### src/rtl/uart_rx.sv
`default_nettype none
// ============================================================================
// Module   : uart_rx
// Purpose  : 8N1 serial receiver with runtime baud divisor, start-bit glitch
//            rejection, one-cycle done / frame_err strobes.
// Revision : 1.0 - initial release
// ============================================================================
module uart_rx #(
  parameter int data_width = 8
) (
  input  logic                  clk,
  input  logic                  rstn,
  input  logic [15:0]           CLKS_PER_BIT,
  input  logic                  data_bit,
  output logic [data_width-1:0] data_bus,
  output logic                  done,
  output logic                  frame_err,
  output logic                  busy
);

  localparam int IDX_W = (data_width > 1) ? $clog2(data_width) : 1;
  localparam logic [IDX_W-1:0] LAST_IDX = IDX_W'(data_width - 1);

  typedef enum logic [2:0] {
    IDLE      = 3'd0,
    START_BIT = 3'd1,
    DATA_BITS = 3'd2,
    STOP_BIT  = 3'd3,
    DONE      = 3'd4
  } state_t;

  state_t                state_q, state_d;
  logic                  sync1_q, rx_s_q, rx_d_q;
  logic [15:0]           cnt_q, cnt_d;
  logic [15:0]           n_reg_q, n_reg_d;
  logic [IDX_W-1:0]      idx_q, idx_d;
  logic [data_width-1:0] shreg_q, shreg_d;
  logic [data_width-1:0] data_bus_q, data_bus_d;
  logic                  stop_ok_q, stop_ok_d;
  logic                  done_q, done_d;
  logic                  ferr_q, ferr_d;

  logic [15:0] w_half_m1;
  logic [15:0] w_n_m1;
  logic        w_fall;

  assign w_half_m1 = (n_reg_q >> 1) - 16'd1;
  assign w_n_m1    = n_reg_q - 16'd1;
  // Only a 1->0 transition arms reception; a held-low line never retriggers.
  assign w_fall    = rx_d_q & ~rx_s_q;

  // Two-flop synchronizer plus one delay flop for edge detection; idle is 1.
  always_ff @(posedge clk or negedge rstn) begin
    if (!rstn) begin
      sync1_q <= 1'b1;
      rx_s_q  <= 1'b1;
      rx_d_q  <= 1'b1;
    end else begin
      sync1_q <= data_bit;
      rx_s_q  <= sync1_q;
      rx_d_q  <= rx_s_q;
    end
  end

  // Receiver state and datapath registers.
  always_ff @(posedge clk or negedge rstn) begin
    if (!rstn) begin
      state_q    <= IDLE;
      cnt_q      <= 16'd0;
      n_reg_q    <= 16'd0;
      idx_q      <= '0;
      shreg_q    <= '0;
      data_bus_q <= '0;
      stop_ok_q  <= 1'b0;
      done_q     <= 1'b0;
      ferr_q     <= 1'b0;
    end else begin
      state_q    <= state_d;
      cnt_q      <= cnt_d;
      n_reg_q    <= n_reg_d;
      idx_q      <= idx_d;
      shreg_q    <= shreg_d;
      data_bus_q <= data_bus_d;
      stop_ok_q  <= stop_ok_d;
      done_q     <= done_d;
      ferr_q     <= ferr_d;
    end
  end

  // Next-state logic: mid-bit sampling driven by a per-frame latched divisor.
  always_comb begin
    state_d    = state_q;
    cnt_d      = cnt_q;
    n_reg_d    = n_reg_q;
    idx_d      = idx_q;
    shreg_d    = shreg_q;
    data_bus_d = data_bus_q;
    stop_ok_d  = stop_ok_q;
    done_d     = 1'b0;
    ferr_d     = 1'b0;
    case (state_q)
      IDLE: begin
        if (w_fall) begin
          state_d = START_BIT;
          cnt_d   = 16'd0;
          idx_d   = '0;
          n_reg_d = CLKS_PER_BIT;
        end
      end
      START_BIT: begin
        cnt_d = cnt_q + 16'd1;
        if (cnt_q == w_half_m1) begin
          cnt_d   = 16'd0;
          // Line back high at mid start bit means it was only a glitch.
          state_d = rx_s_q ? IDLE : DATA_BITS;
        end
      end
      DATA_BITS: begin
        cnt_d = cnt_q + 16'd1;
        if (cnt_q == w_n_m1) begin
          cnt_d          = 16'd0;
          shreg_d[idx_q] = rx_s_q;
          if (idx_q == LAST_IDX) begin
            state_d = STOP_BIT;
          end else begin
            idx_d = idx_q + 1'b1;
          end
        end
      end
      STOP_BIT: begin
        cnt_d = cnt_q + 16'd1;
        if (cnt_q == w_n_m1) begin
          cnt_d     = 16'd0;
          stop_ok_d = rx_s_q;
          if (rx_s_q) begin
            data_bus_d = shreg_q;
          end
          state_d = DONE;
        end
      end
      DONE: begin
        // First DONE cycle launches the strobe; second returns to IDLE so the
        // strobe is exactly one cycle wide.
        if (!(done_q | ferr_q)) begin
          done_d = stop_ok_q;
          ferr_d = ~stop_ok_q;
        end else begin
          state_d = IDLE;
        end
      end
      default: state_d = IDLE;
    endcase
  end

  assign data_bus  = data_bus_q;
  assign done      = done_q;
  assign frame_err = ferr_q;
  assign busy      = (state_q != IDLE);

endmodule
`default_nettype wire
### config.mk
export PLATFORM = asap7
export DESIGN_NAME = uart_rx
export DESIGN_NICKNAME = d
export VERILOG_FILES = /design/src/rtl/uart_rx.sv
export SDC_FILE = /design/constraint.sdc
export NUM_CORES = 1
export LEC_CHECK = 0
export ABC_CLOCK_PERIOD_IN_PS = 680
export BUFFER_PORTS_ARGS = -buffer_cell BUFx2_ASAP7_75t_R
export CORE_UTILIZATION = 55
export CORNER = WC
export DETAILED_ROUTE_END_ITERATION = 12
export PLACE_DENSITY = 0.72
export RECOVER_POWER = 25
export SLEW_MARGIN = 20
export SYNTH_ARGS = -nofsm -noshare
export SYNTH_HDL_FRONTEND = slang
export SYNTH_SLANG_ARGS = --single-unit
### constraint.sdc
# times in ps, capacitances in fF
create_clock -name clk -period 680 [get_ports clk]
set_input_delay 68 -clock clk [delete_from_list [all_inputs] [get_ports clk]]
set_output_delay 68 -clock clk [all_outputs]
set_load 0.5 [all_outputs]
# Word-level counts from Yosys, hierarchy flattened

Index checks and enable logic that the tools add are counted.

Add/sub/neg operators: 4
Mux-type cells: 23
Reduce and logical (&&, ||, !) cells: 13
Bitwise logic cells: 4
Eq/ne operators: 14
$lt $le $gt $ge: 2

Operators by type and width:

| kind                                                              | count |
|---|---|
| 2-to-1 mux 16 bit                                                 | 3 |
| case mux 16 bit (3 select lines)                                  | 1 |
| == test 16 bit                                                    | 2 |
| 2-to-1 mux 3 bit                                                  | 9 |
| adder 16 x 1 -> 16 bit, second input constant                     | 1 |
| subtractor 15 x 1 -> 16 bit, second input constant                | 1 |
| subtractor 16 x 1 -> 16 bit, second input constant                | 1 |
| case mux 3 bit (5 select lines)                                   | 1 |
| inequality test 2 bit, second input constant                      | 7 |
| bitwise mux 8 bit                                                 | 1 |
| AND reduction 2 bit                                               | 4 |
| == test 3 x 2 -> 1 bit, second input constant                     | 2 |
| == test 3 bit, second input constant                              | 2 |
| case mux 3 bit (2 select lines)                                   | 1 |
| AND reduction 6 bit                                               | 1 |
| nonzero test 3 bit                                                | 2 |
| 2-to-1 mux 1 bit                                                  | 5 |
| < comparator 3 x 4 -> 1 bit, second input constant                | 1 |
| AND reduction 4 bit                                               | 1 |
| adder 3 x 1 -> 3 bit, second input constant                       | 1 |
| demux 1 bit (select 3 bit)                                        | 1 |
| == test 3 x 1 -> 1 bit, second input constant                     | 1 |
| greater-or-equal comparator 3 x 1 -> 1 bit, second input constant | 1 |
| logical NOT 3 bit                                                 | 1 |
| other kinds (8)                                                   | 9 |

Word-level logic and storage cells: 72
Input port bits: 19
Register bits after elaboration: 60
Output and inout bits: 11

# Depth between registers and ports, before layout

Gate-level depths: netlist (run 1).

Word-level depth: 5
Gate-level depth with buffers: 11
Gate-level depth less buffers: 8

# Worst setup path after synthesis (run 1)

No wires, ideal clock.

Path type: register -> register
Start: reg n_reg_q[6]
End: reg shreg_q[4]
Path buffers: 1
Stages on the path, launching flop included: 10
Required time: 645.4 ps
Data arrival time: 613.7 ps
Clock period less this slack: 648.3 ps
Setup time: 34.6 ps
Setup slack: 31.7 ps
Cells stage by stage: DFFASRHQNx1 > AND4x2 > AND5x1 > XNOR2x2 > OR5x1 > OR5x1 > BUFx6f > OR4x1 > NAND2x1 > OA21x2

Cells in the longest elaborated chain, start to end: 3

RTL lines:

| what                          | RTL line | RTL |
|---|---|---|
| start, declared               | 35       | `logic [15:0] n_reg_q, n_reg_d;` |
| start signal, assigned        | 80       | `n_reg_q <= n_reg_d;` |
| subtractor 16 x 1 -> 16 bit   | 48       | `assign w_n_m1 = n_reg_q - 16'd1;` |
| == test 16 bit                | 120      | `if (cnt_q == w_n_m1) begin` |
| AND reduction 2 bit (no line) | --       |  |
| end signal, assigned          | 82       | `shreg_q <= shreg_d;` |
| end, declared                 | 37       | `logic [data_width-1:0] shreg_q, shreg_d;` |

Every way passes these cells.
A chain may end at the register's enable or synchronous reset.

# Worst setup path in the final report (run 1)

Start: reg n_reg_q[2]
End: reg shreg_q[4]

Same word-level chain as after synthesis.

==> results of run 1 <==
-- synth_stat cells (all sizes together) --
cell type	count
AND2	20
AND3	24
AND4	17
AND5	5
AO21	28
AO211	1
AO221	1
AO32	1
AOI21	17
AOI211	5
BUF	31
DFFASRHQN	60
INV	32
NAND2	23
NAND3	3
NOR2	26
NOR3	3
OA21	14
OA211	3
OA31	1
OAI21	13
OR2	10
OR3	17
OR4	10
OR5	5
TIEHI	1
XNOR2	26
XOR2	19
-- what timing repair did --
item	in CTS	in global routing
endpoints found under the hold margin	46	0
setup endpoints to repair	0	7
gates resized for setup	0	4
hold buffers	19	0
-- cell type report --
cell class / instances / area, µm²
Fill cell: 591 / 37.2
Multi-Input combinational cell: 292 / 32.3
Sequential cell: 60 / 22.7
Timing Repair Buffer: 81 / 6.17
Tie cell: 60 / 2.62
Tap cell: 76 / 2.22
Inverter: 32 / 1.40
Clock buffer: 10 / 0.729
Clock inverter: 6 / 0.481
-- how the worst min path moves through the flow --
stage / start / endpoint / slack [ps] / cells after the start
CTS: rstn / cnt_q[0] / 5 / 2
floorplan: rstn / rx_d_q / 25 / 0
global placement: sync1_q / rx_s_q / 68 / 1
finish: data_bit / sync1_q / 14 / 3
detailed placement: sync1_q / rx_s_q / 68 / 1
global route: data_bit / sync1_q / 6 / 3
-- metal layers --
metal | wire length [µm] | up-vias
M1 | - | 1592
M2 | 386 | 2369
M3 | 599 | 185
M4 | 64 | 26
M5 | 25 | 0
M6 | 0 | 0
M7 | 0 | -
-- metrics by stage --
step | power (mW) | setup slack (ps)
finish | 0.403 | 17.5
global route | 0.417 | 1.14
CTS | 0.401 | 14.4
detailed placement | 0.353 | 25.9
global placement | 0.350 | 29.5
floorplan | 0.324 | 31.7
-- power groups by stage --
stage	clock network [mW]	logic (mW)	registers (mW)
final	0.0472	0.253	0.102
after global placement	0	0.247	0.104
after global routing	0.0505	0.263	0.104
after CTS	0.0477	0.251	0.102
after detailed placement	0	0.249	0.104
after floorplan	0	0.223	0.101
-- flip-flops by register name, indices dropped and copies added, names as in the netlist --
| register | count |
|---|---|
| idx_q | 3 |
| shreg_q | 8 |
| sync1_q | 1 |
| cnt_q | 16 |
| rx_s_q | 1 |
| done | 1 |
| stop_ok_q | 1 |
| n_reg_q | 16 |
| state_q | 3 |
| data_bus | 8 |
| frame_err | 1 |
| rx_d_q | 1 |
-- worst min-delay path, cell delays in order --
cell and delay [ps]:
BUFx2 23, BUFx2 26, BUFx2 27
-- kinds of logic (layout without fill, tap and decap cells) --
group | count (synthesis) | in the layout | synth area share [%]
other | 1 | 60 | 0.0739
buffers and inverters | 63 | 129 | 7.04
AND/OR/NAND/NOR | 163 | 163 | 26.5
flip-flops | 60 | 60 | 38.4
XOR/XNOR | 45 | 45 | 12.2
AO/OA/AOI/OAI | 84 | 84 | 15.7
==> out/qor.yml, run 1 <==
run_status:
  status: "completed"
timing:
  holdWs_ps: 13.8
  hold_violations: 0
  setup_viol: 0
  fin_setup_tns_ps: 0
  finalCriticalPeriod_ps: 663
  slew_violations: 0
  max_slew.worst_pin.slew_ps: 235
  clock_skew_ps: 12.0
  min_period_over_period_pct: 97.4
  slew_headroom_pct: 26.6
  fmax_ghz: 1.51
  rsz0062_at_grt: "false"
clock_tree:
  cts_buffers: 9
  clock-sinks: 60
  cts_tree: "done"
  clock_path_buffers: 2
  path_clk_slew_ps: 54
  clk_latency_ps: 98
  htreeDepth: 3
  root_buffer: "BUFx2"
  postCtsSetupBuffers: 0
placement:
  post_dp_cell_area_um2: 66.0
  detailed_place_hpwl_um: 823
  place_congestion: 0.559
  dp_cells: 582
  io_buffer_count: 29
synthesis:
  synth_area_um2: 59.2
  yosysUniqueCellTypes: 36
  synth.area.top_cells: "DFFASRHQNx1 38%, XNOR2x2 6.5%, XOR2x2 5.1%"
  yosys_warnings: 1
  synth_seq_area_share_pct: 38.4
  ys_ff_latch: 60
  syn_avg_cell_area_um2: 0.142
  synth_top_area_cell: "DFFASRHQNx1"
  yosysTopAreaCellShare_pct: 38.4
  netlist_instances: 416
die:
  start_util_pct: 56.0
  die_area_um2: 153
  rows: 38
  die_y_um: 12.4
  die_w_um: 12.4
  core-area_um2: 106
  pin_count: 30
setup_path:
  slowest_stage: "DFFASRHQNx1"
  rrSetupSlack_ps: 17
  crit_chain: "BUFx6f, AND2x4, AND5x1, XNOR2x2, OR5x1, OR5x1, BUFx2, OR4x1, NAND2x1, OA21x2"
  crit_path_end: "shreg_q[4]"
  crit_start: "n_reg_q[2]"
  r2r_end: "shreg_q[4]"
  rr_worst_depth: 10
  start_kind: "flip-flop"
  cp.required_ps: 749
  critical_path.top_delay_family: "simple AND/OR/NAND/NOR gates"
  reg2reg_from: "n_reg_q[2]"
  critPathKind: "flip-flop to flip-flop"
  cp.arrival_ps: 732
  cp_num_cells: 10
  cp-end-kind: "flip-flop"
  path_buf_inv: 2
  cpPeakStageDelay_ps: 111
  path_max_fanout: 10
  path_common_cell: "OR5x1"
cells_and_area:
  area.growth.synth_to_final_pct: 15.9
  mostFrequentLayoutCell: "BUFx2"
  diodes: 0
  layout_common_cells: "85 x BUFx2, 60 x DFFASRHQNx1, 60 x TIEHIx1"
  nNetsFinal: 555
  stdcell_count: 617
  utilization_pct: 64.9
  final_area_um2: 68.6
  drive_gt1_share_pct: 35.7
power:
  p_int_mw: 0.228
  p_switching_mw: 0.173
  peakVddDrop_mv: 2.54
  p_sw_share_pct: 43.1
  powerDensity_nw_per_um2: 5870
  p_comb_share_pct: 62.9
  power_leakage_nw: 682
  pwr-share-seq_pct: 25.4
  clock_power_share_pct: 11.7
grt:
  use_m2_pct: 18.2
  grt_util_m4_pct: 1.97
  track_usage_pct: 8.92
  grt_pass1_vias: 3918
  grt.overflow.total: 0
  grt_pass1_wl_um: 1770
  gr-max-usage-layer: "M3"
  grt_max_degree: 34
  grt_use_m3_pct: 20.5
route:
  vias: 4172
  wirelength_um: 1080
  drc: 0
  drt-initial-drc-count: 83
  antenna_left: 0
  viasPerCell: 6.76
  routedWlPerCell_um: 1.74
  dr.pass1.iters: 2
hold_path:
  hold_class: "input port to flip-flop"
flow_run:
  max-cap-violations: 0
No activity file was read; power rests on OpenSTA's default activity.
==> inputs of run 2 (changes only) <==
- GPL_TIMING_DRIVEN: not set -> 0
==> run 2 against run 1 <==
Critical path depth up 1. Critical endpoint is now shreg_q[1]. Worst hold slack better by 1.4 ps. Power up 12%. Sequential power about the same. Flip-flop and latch count unchanged. Register-to-register slack worse by 11 ps. Via count up 3.2%. Maximum frequency down 1.6%. Count of clock-buffer cells in the layout up 4. First-iteration DRC count up 22%.
==> out/qor.yml, run 2 (synthesis gave the netlist of run 1 again) <==
timing:
  finalCriticalPeriod_ps: 674  # +11.1 ps
  setup_ws_ps: 6.40  # -11.1 ps
  hold_violations: 0  # unchanged
  max_slew.worst_pin.slew_ps: 209  # -26.1 ps
  slew_headroom_pct: 34.7  # +8.2 points
  slew_violations: 0  # unchanged
  clock_skew_ps: 10.6  # -1.46 ps
  fmax_ghz: 1.48  # -1.6%
  rsz0062_at_grt: "true"
  setup_viol: 0  # unchanged
  min_period_over_period_pct: 99.1  # +1.6 points
placement:
  dp_cells: 582  # unchanged
  post_dp_cell_area_um2: 66.8  # +1.2%
  detailed_place_hpwl_um: 791  # -3.9%
  place_congestion: 0.537  # -3.9%
  io_buffer_count: 29  # unchanged
  place_ws_ps: -9.57  # -35.4 ps
route:
  antenna_left: 0  # unchanged
  dr.pass1.iters: 4  # +2
  drc: 0  # unchanged
  wirelength_um: 1120  # +4.5%
  viasPerCell: 6.56  # -2.9%
  routedWlPerCell_um: 1.71  # -1.7%
  m3_length_um: 629  # +5.0%
  vias: 4305  # +3.2%
  wl_m4_um: 72  # +13%
  m2_length_um: 397  # +2.8%
  drt-initial-drc-count: 101  # +22%
flow_run:
  max-cap-violations: 0  # unchanged
die:
  die_w_um: 12.4  # unchanged
  die_y_um: 12.4  # unchanged
  pin_count: 30  # unchanged
  rows: 38  # unchanged
  start_util_pct: 56.0  # unchanged
  die_area_um2: 153  # unchanged
  core-area_um2: 106  # unchanged
setup_path:
  reg2reg_from: "n_reg_q[5]"
  cp.arrival_ps: 741  # +9 ps
  path_max_fanout: 5  # -5
  crit_path_end: "shreg_q[1]"
  r2r_end: "shreg_q[1]"
  cp.required_ps: 748  # -2 ps
  critPathKind: "flip-flop to flip-flop"
  rrSetupSlack_ps: 6  # -11 ps
  rr_worst_depth: 11  # +1
  cp-end-kind: "flip-flop"
  crit_start: "n_reg_q[5]"
  start_kind: "flip-flop"
cells_and_area:
  area.growth.synth_to_final_pct: 22.9
  utilization_pct: 68.8  # +3.9 points
  layout_common_cells: "105 x BUFx2, 60 x DFFASRHQNx1, 60 x TIEHIx1"
  nNetsFinal: 594  # +7.0%
  mostFrequentLayoutCell: "BUFx2"
  final_area_um2: 72.8  # +6.1%
  drive_gt1_share_pct: 40.3  # +4.7 points
  diodes: 0  # unchanged
  stdcell_count: 656  # +6.3%
  top_regs: "cnt_q x16, n_reg_q x16"
clock_tree:
  clk_latency_ps: 96  # -2 ps
  cts_tree: "done"
  root_buffer: "BUFx2"
  clock-sinks: 60  # unchanged
  cts_buffers: 9  # unchanged
  htreeDepth: 3  # unchanged
  path_clk_slew_ps: 52  # about the same
  clock_path_buffers: 2  # unchanged
grt:
  track_usage_pct: 9.42  # +0.50 points
  grt_max_degree: 30  # -12%
  grt.overflow.total: 0  # unchanged
  grt_pass1_wl_um: 1850  # +4.8%
  grt_pass1_vias: 4039  # +3.1%
power:
  power_leakage_nw: 762  # +12%
  powerDensity_nw_per_um2: 6190  # +5.5%
  power_mw: 0.450  # +12%
  peakVddDrop_mv: 2.49  # -2.2%
hold_path:
  hold_class: "input port to async pin"
run_status:
  status: "completed"
[run 2: changes by cell type in the layout (fill, tap and decap cells not counted), moves of 2 or more]
cell / delta
AND4x1: -2
BUFx6f: +9
BUFx10: +3
AND4x2: +2
BUFx3: +10
INVx4: -3
BUFx2: +20
[run 2: layout make-up]
type	instances	area (µm²)
Fill cell	535	33.0
Multi-Input combinational cell	292	32.3
Sequential cell	60	22.7
Timing Repair Buffer	91	7.04
Buffer	29	2.76
Tie cell	60	2.62
Tap cell	76	2.22
Clock buffer	14	1.52
Inverter	32	1.40
Clock inverter	2	0.146
[run 2: per-stage QoR]
stage                     setup TNS (ps)  hold WS (ps)
after floorplan                        0          25.2
after global placement             -66.6          68.3
after detailed placement           -49.9          68.1
after CTS                          -3.53          14.7
after global routing               -24.5          3.47
final                                  0          15.2
[run 2: power breakdown]
group          switching [mW]  leakage (nW)  internal [mW]  total (mW)
sequential             0.0163           121         0.0843       0.101
combinational           0.133           614          0.156       0.290
clock                  0.0295          27.6         0.0307      0.0602
[run 2: routing by layer]
metal  vias up  global-route usage, %  share of wire (%)
M1        1671                      -                  -
M2        2408                   19.6                 35
M3         202                   21.6                 56
M4          24                   2.18                6.4
M5           0                   2.10                2.0
M6           0                      0                  0
M7           -                      0                  0
[run 2: worst max-delay path, stage by stage, from the launching register on]
cell and delay, ps:
DFFASRHQNx1 96, BUFx6f 32, AND4x2 65, BUFx3 35
AND3x1 38, XNOR2x2 53, OR5x1 60, OR5x1 93
BUFx3 50, OR4x1 65, NAND2x1 21, OA21x2 35
[run 2: timing repair]
item / CTS / global route
endpoints found under the setup margin: 17 / 30
pin swaps: 7 / 12
cloned: 1 / 0
resized for setup: 10 / 5
hold endpoints to repair: 22 / 0
hold buffers: 20 / 0
setup buffers: 26 / 13
[run 2: worst min-delay path by stage]
stage,startpoint,to,slack [ps],depth (start not counted)
2_1_floorplan,rstn,rx_d_q,25,0
3_3_place_gp,sync1_q,rx_s_q,68,1
3_5_place_dp,sync1_q,rx_s_q,68,1
4_1_cts,rstn,cnt_q[10],15,3
5_1_grt,rstn,cnt_q[9],3,3
6_report,rstn,cnt_q[9],15,3
==> inputs of run 3 (changes only) <==
- CTS_CLUSTER_DIAMETER: not set -> 10
- PLACE_DENSITY: 0.72 -> 0.77
==> run 3 against run 2 <==
Combinational power decreased by 2%. Cell count decreased by 1.7%. Critical path depth decreased by 1. Global-route usage decreased by 0.26 points. Setup slack got worse by 5.6 ps. Routed wire length decreased by 2.1%. Maximum frequency decreased by 0.83%. Worst hold slack improved by 3.3 ps.
==> out/qor.yml, run 3 (synthesis gave the netlist of run 1 again) <==
route:
  m3_length_um: 603  # -4.1%
  antenna_left: 0  # unchanged
  routedWlPerCell_um: 1.70  # -0.47%
  wirelength_um: 1100  # -2.1%
  m2_length_um: 392  # -1.3%
  drt-initial-drc-count: 59  # -42%
  dr.pass1.iters: 3  # -1
  drc: 0  # unchanged
  vias: 4270  # -0.81%
  viasPerCell: 6.62  # +0.88%
  wl_m4_um: 74  # +2.8%
clock_tree:
  path_clk_slew_ps: 47  # -5 ps
  root_buffer: "BUFx2"
  cts_tree: "done"
  clk_latency_ps: 95  # about the same
  htreeDepth: 3  # unchanged
  clock_path_buffers: 2  # unchanged
  cts_buffers: 9  # unchanged
  clock-sinks: 60  # unchanged
setup_path:
  critical_path.top_delay_family: "simple AND/OR/NAND/NOR gates"
  cp.required_ps: 745  # -3 ps
  rrSetupSlack_ps: 0.8  # -6 ps
  start_kind: "flip-flop"
  reg2reg_from: "n_reg_q[1]"
  cpPeakStageDelay_ps: 111  # +15 ps
  critPathKind: "flip-flop to flip-flop"
  rr_worst_depth: 10  # -1
  slowest_stage: "DFFASRHQNx1"
  r2r_end: "shreg_q[6]"
  crit_chain: "BUFx3, AND5x2, AND5x1, XNOR2x2, AO21x1, OR5x2, BUFx6f, OR4x1, NAND2x1, OA21x2"
  cp-end-kind: "flip-flop"
  path_max_fanout: 8  # +3
  path_buf_inv: 2  # -1
  cp.arrival_ps: 744  # +3 ps
cells_and_area:
  fill_cells: 536  # +0.19%
  mostFrequentLayoutCell: "BUFx2"
  nNetsFinal: 583  # -1.9%
  drive_gt1_share_pct: 39.4  # -0.98 points
  diodes: 0  # unchanged
  layout_common_cells: "93 x BUFx2, 60 x DFFASRHQNx1, 60 x TIEHIx1"
  area.growth.synth_to_final_pct: 21.9
  top_regs: "cnt_q x16, n_reg_q x16"
die:
  rows: 38  # unchanged
  die_w_um: 12.4  # unchanged
  pin_count: 30  # unchanged
  start_util_pct: 56.0  # unchanged
  core-area_um2: 106  # unchanged
  die_y_um: 12.4  # unchanged
  die_area_um2: 153  # unchanged
timing:
  hold_violations: 0  # unchanged
  holdWs_ps: 18.5  # +3.30 ps
  finalCriticalPeriod_ps: 679  # +5.61 ps
  slew_violations: 0  # unchanged
  max_slew.worst_pin.slew_ps: 217  # +8.35 ps
  slew_headroom_pct: 32.1  # -2.6 points
  fmax_ghz: 1.47  # -0.83%
  setup_ws_ps: 0.790  # -5.61 ps
  clock_skew_ps: 9.61  # -0.944 ps
  min_period_over_period_pct: 99.9  # +0.82 points
  rsz0062_at_grt: "true"
  setup_viol: 0  # unchanged
hold_path:
  hp-start: "data_bit"
  hold_class: "input port to flip-flop"
  min_to: "sync1_q"
  whs_path_depth: 3
power:
  power_leakage_nw: 755  # -0.89%
  peakVddDrop_mv: 2.80  # +13%
  powerDensity_nw_per_um2: 6130  # -1.0%
placement:
  place_congestion: 0.542  # +0.89%
  io_buffer_count: 29  # unchanged
  detailed_place_hpwl_um: 798  # +0.89%
  place_ws_ps: -16.1  # -6.54 ps
grt:
  grt_pass1_wl_um: 1830  # -1.4%
  grt_use_m3_pct: 20.8  # -0.85 points
  grt_pass1_vias: 4060  # +0.52%
  use_m2_pct: 19.0  # -0.61 points
  track_usage_pct: 9.16  # -0.26 points
  grt.overflow.total: 0  # unchanged
  gr-max-usage-layer: "M3"
  grt_max_degree: 33  # +10%
  grt_util_m4_pct: 1.82  # -0.37 points
run_status:
  status: "completed"
flow_run:
  max-cap-violations: 0  # unchanged
==> run 3: changes by cell type in the layout (fill, tap and decap cells not counted), sizes merged <==
| cell | delta |
|---|---|
| BUF | -11 |
==> run 3: timing repair <==
item,4_1_cts,5_1_grt
setup endpoints to repair,18,31
hold endpoints to repair,45,0
gates cloned,1,0
hold buffers,19,0
resized for setup,7,6
pin swaps,3,2
setup buffers,26,1
==> run 3: where the power goes <==
part	internal, mW	switching (mW)
logic	0.150	0.133
clock network	0.0298	0.0293
registers	0.0843	0.0143
total	0.264	0.177
==> run 3: worst max path at each step <==
| stage | from | to | slack, ps | cells past startpoint |
|---|---|---|---|---|
| after floorplan | n_reg_q[6] | shreg_q[4] | 32 | 9 |
| after global placement | n_reg_q[6] | shreg_q[6] | -10 | 9 |
| after detailed placement | n_reg_q[6] | shreg_q[6] | -16 | 9 |
| after CTS | n_reg_q[2] | shreg_q[6] | -5 | 10 |
| after global routing | n_reg_q[2] | shreg_q[1] | -15 | 11 |
| final | n_reg_q[1] | shreg_q[6] | 0.8 | 10 |
==> run 3: worst min-delay path: stages <==
cell and delay, ps:
BUFx2 23, BUFx2 26, BUFx2 26
==> run 3: final cells by class <==
| type | instances | area (µm²) | area share [%] |
|---|---|---|---|
| Multi-Input combinational cell | 292 | 32.4 | 44.8 |
| Inverter | 32 | 1.40 | 1.94 |
| Clock inverter | 2 | 0.160 | 0.222 |
| Sequential cell | 60 | 22.7 | 31.5 |
| Tap cell | 76 | 2.22 | 3.07 |
| Clock buffer | 14 | 1.49 | 2.06 |
| Buffer | 31 | 3.05 | 4.22 |
| Timing Repair Buffer | 78 | 6.17 | 8.54 |
| Tie cell | 60 | 2.62 | 3.63 |
==> run 3: per-layer routing <==
layer | vias up | share of wire [%]
M7 | - | 0
M6 | 0 | 0.27
M5 | 2 | 2.3
M4 | 26 | 6.7
M3 | 192 | 55
M2 | 2400 | 36
M1 | 1650 | -
==> run 3: per-stage QoR <==
| stage | util (%) | setup TNS (ps) | total power [mW] | std cells | instance area [µm²] |
|---|---|---|---|---|---|
| after global routing | 68.2 | -91.1 | 0.459 | 645 | 72.2 |
| after detailed placement | 63.1 | -142 | 0.355 | 582 | 66.8 |
| after floorplan | - | 0 | 0.324 | 475 | 61.8 |
| after global placement | 62.5 | -58.5 | 0.349 | 580 | 66.1 |
| after CTS | 68.2 | -20.0 | 0.438 | 644 | 72.2 |
| final | 68.2 | 0 | 0.442 | 645 | 72.2 |
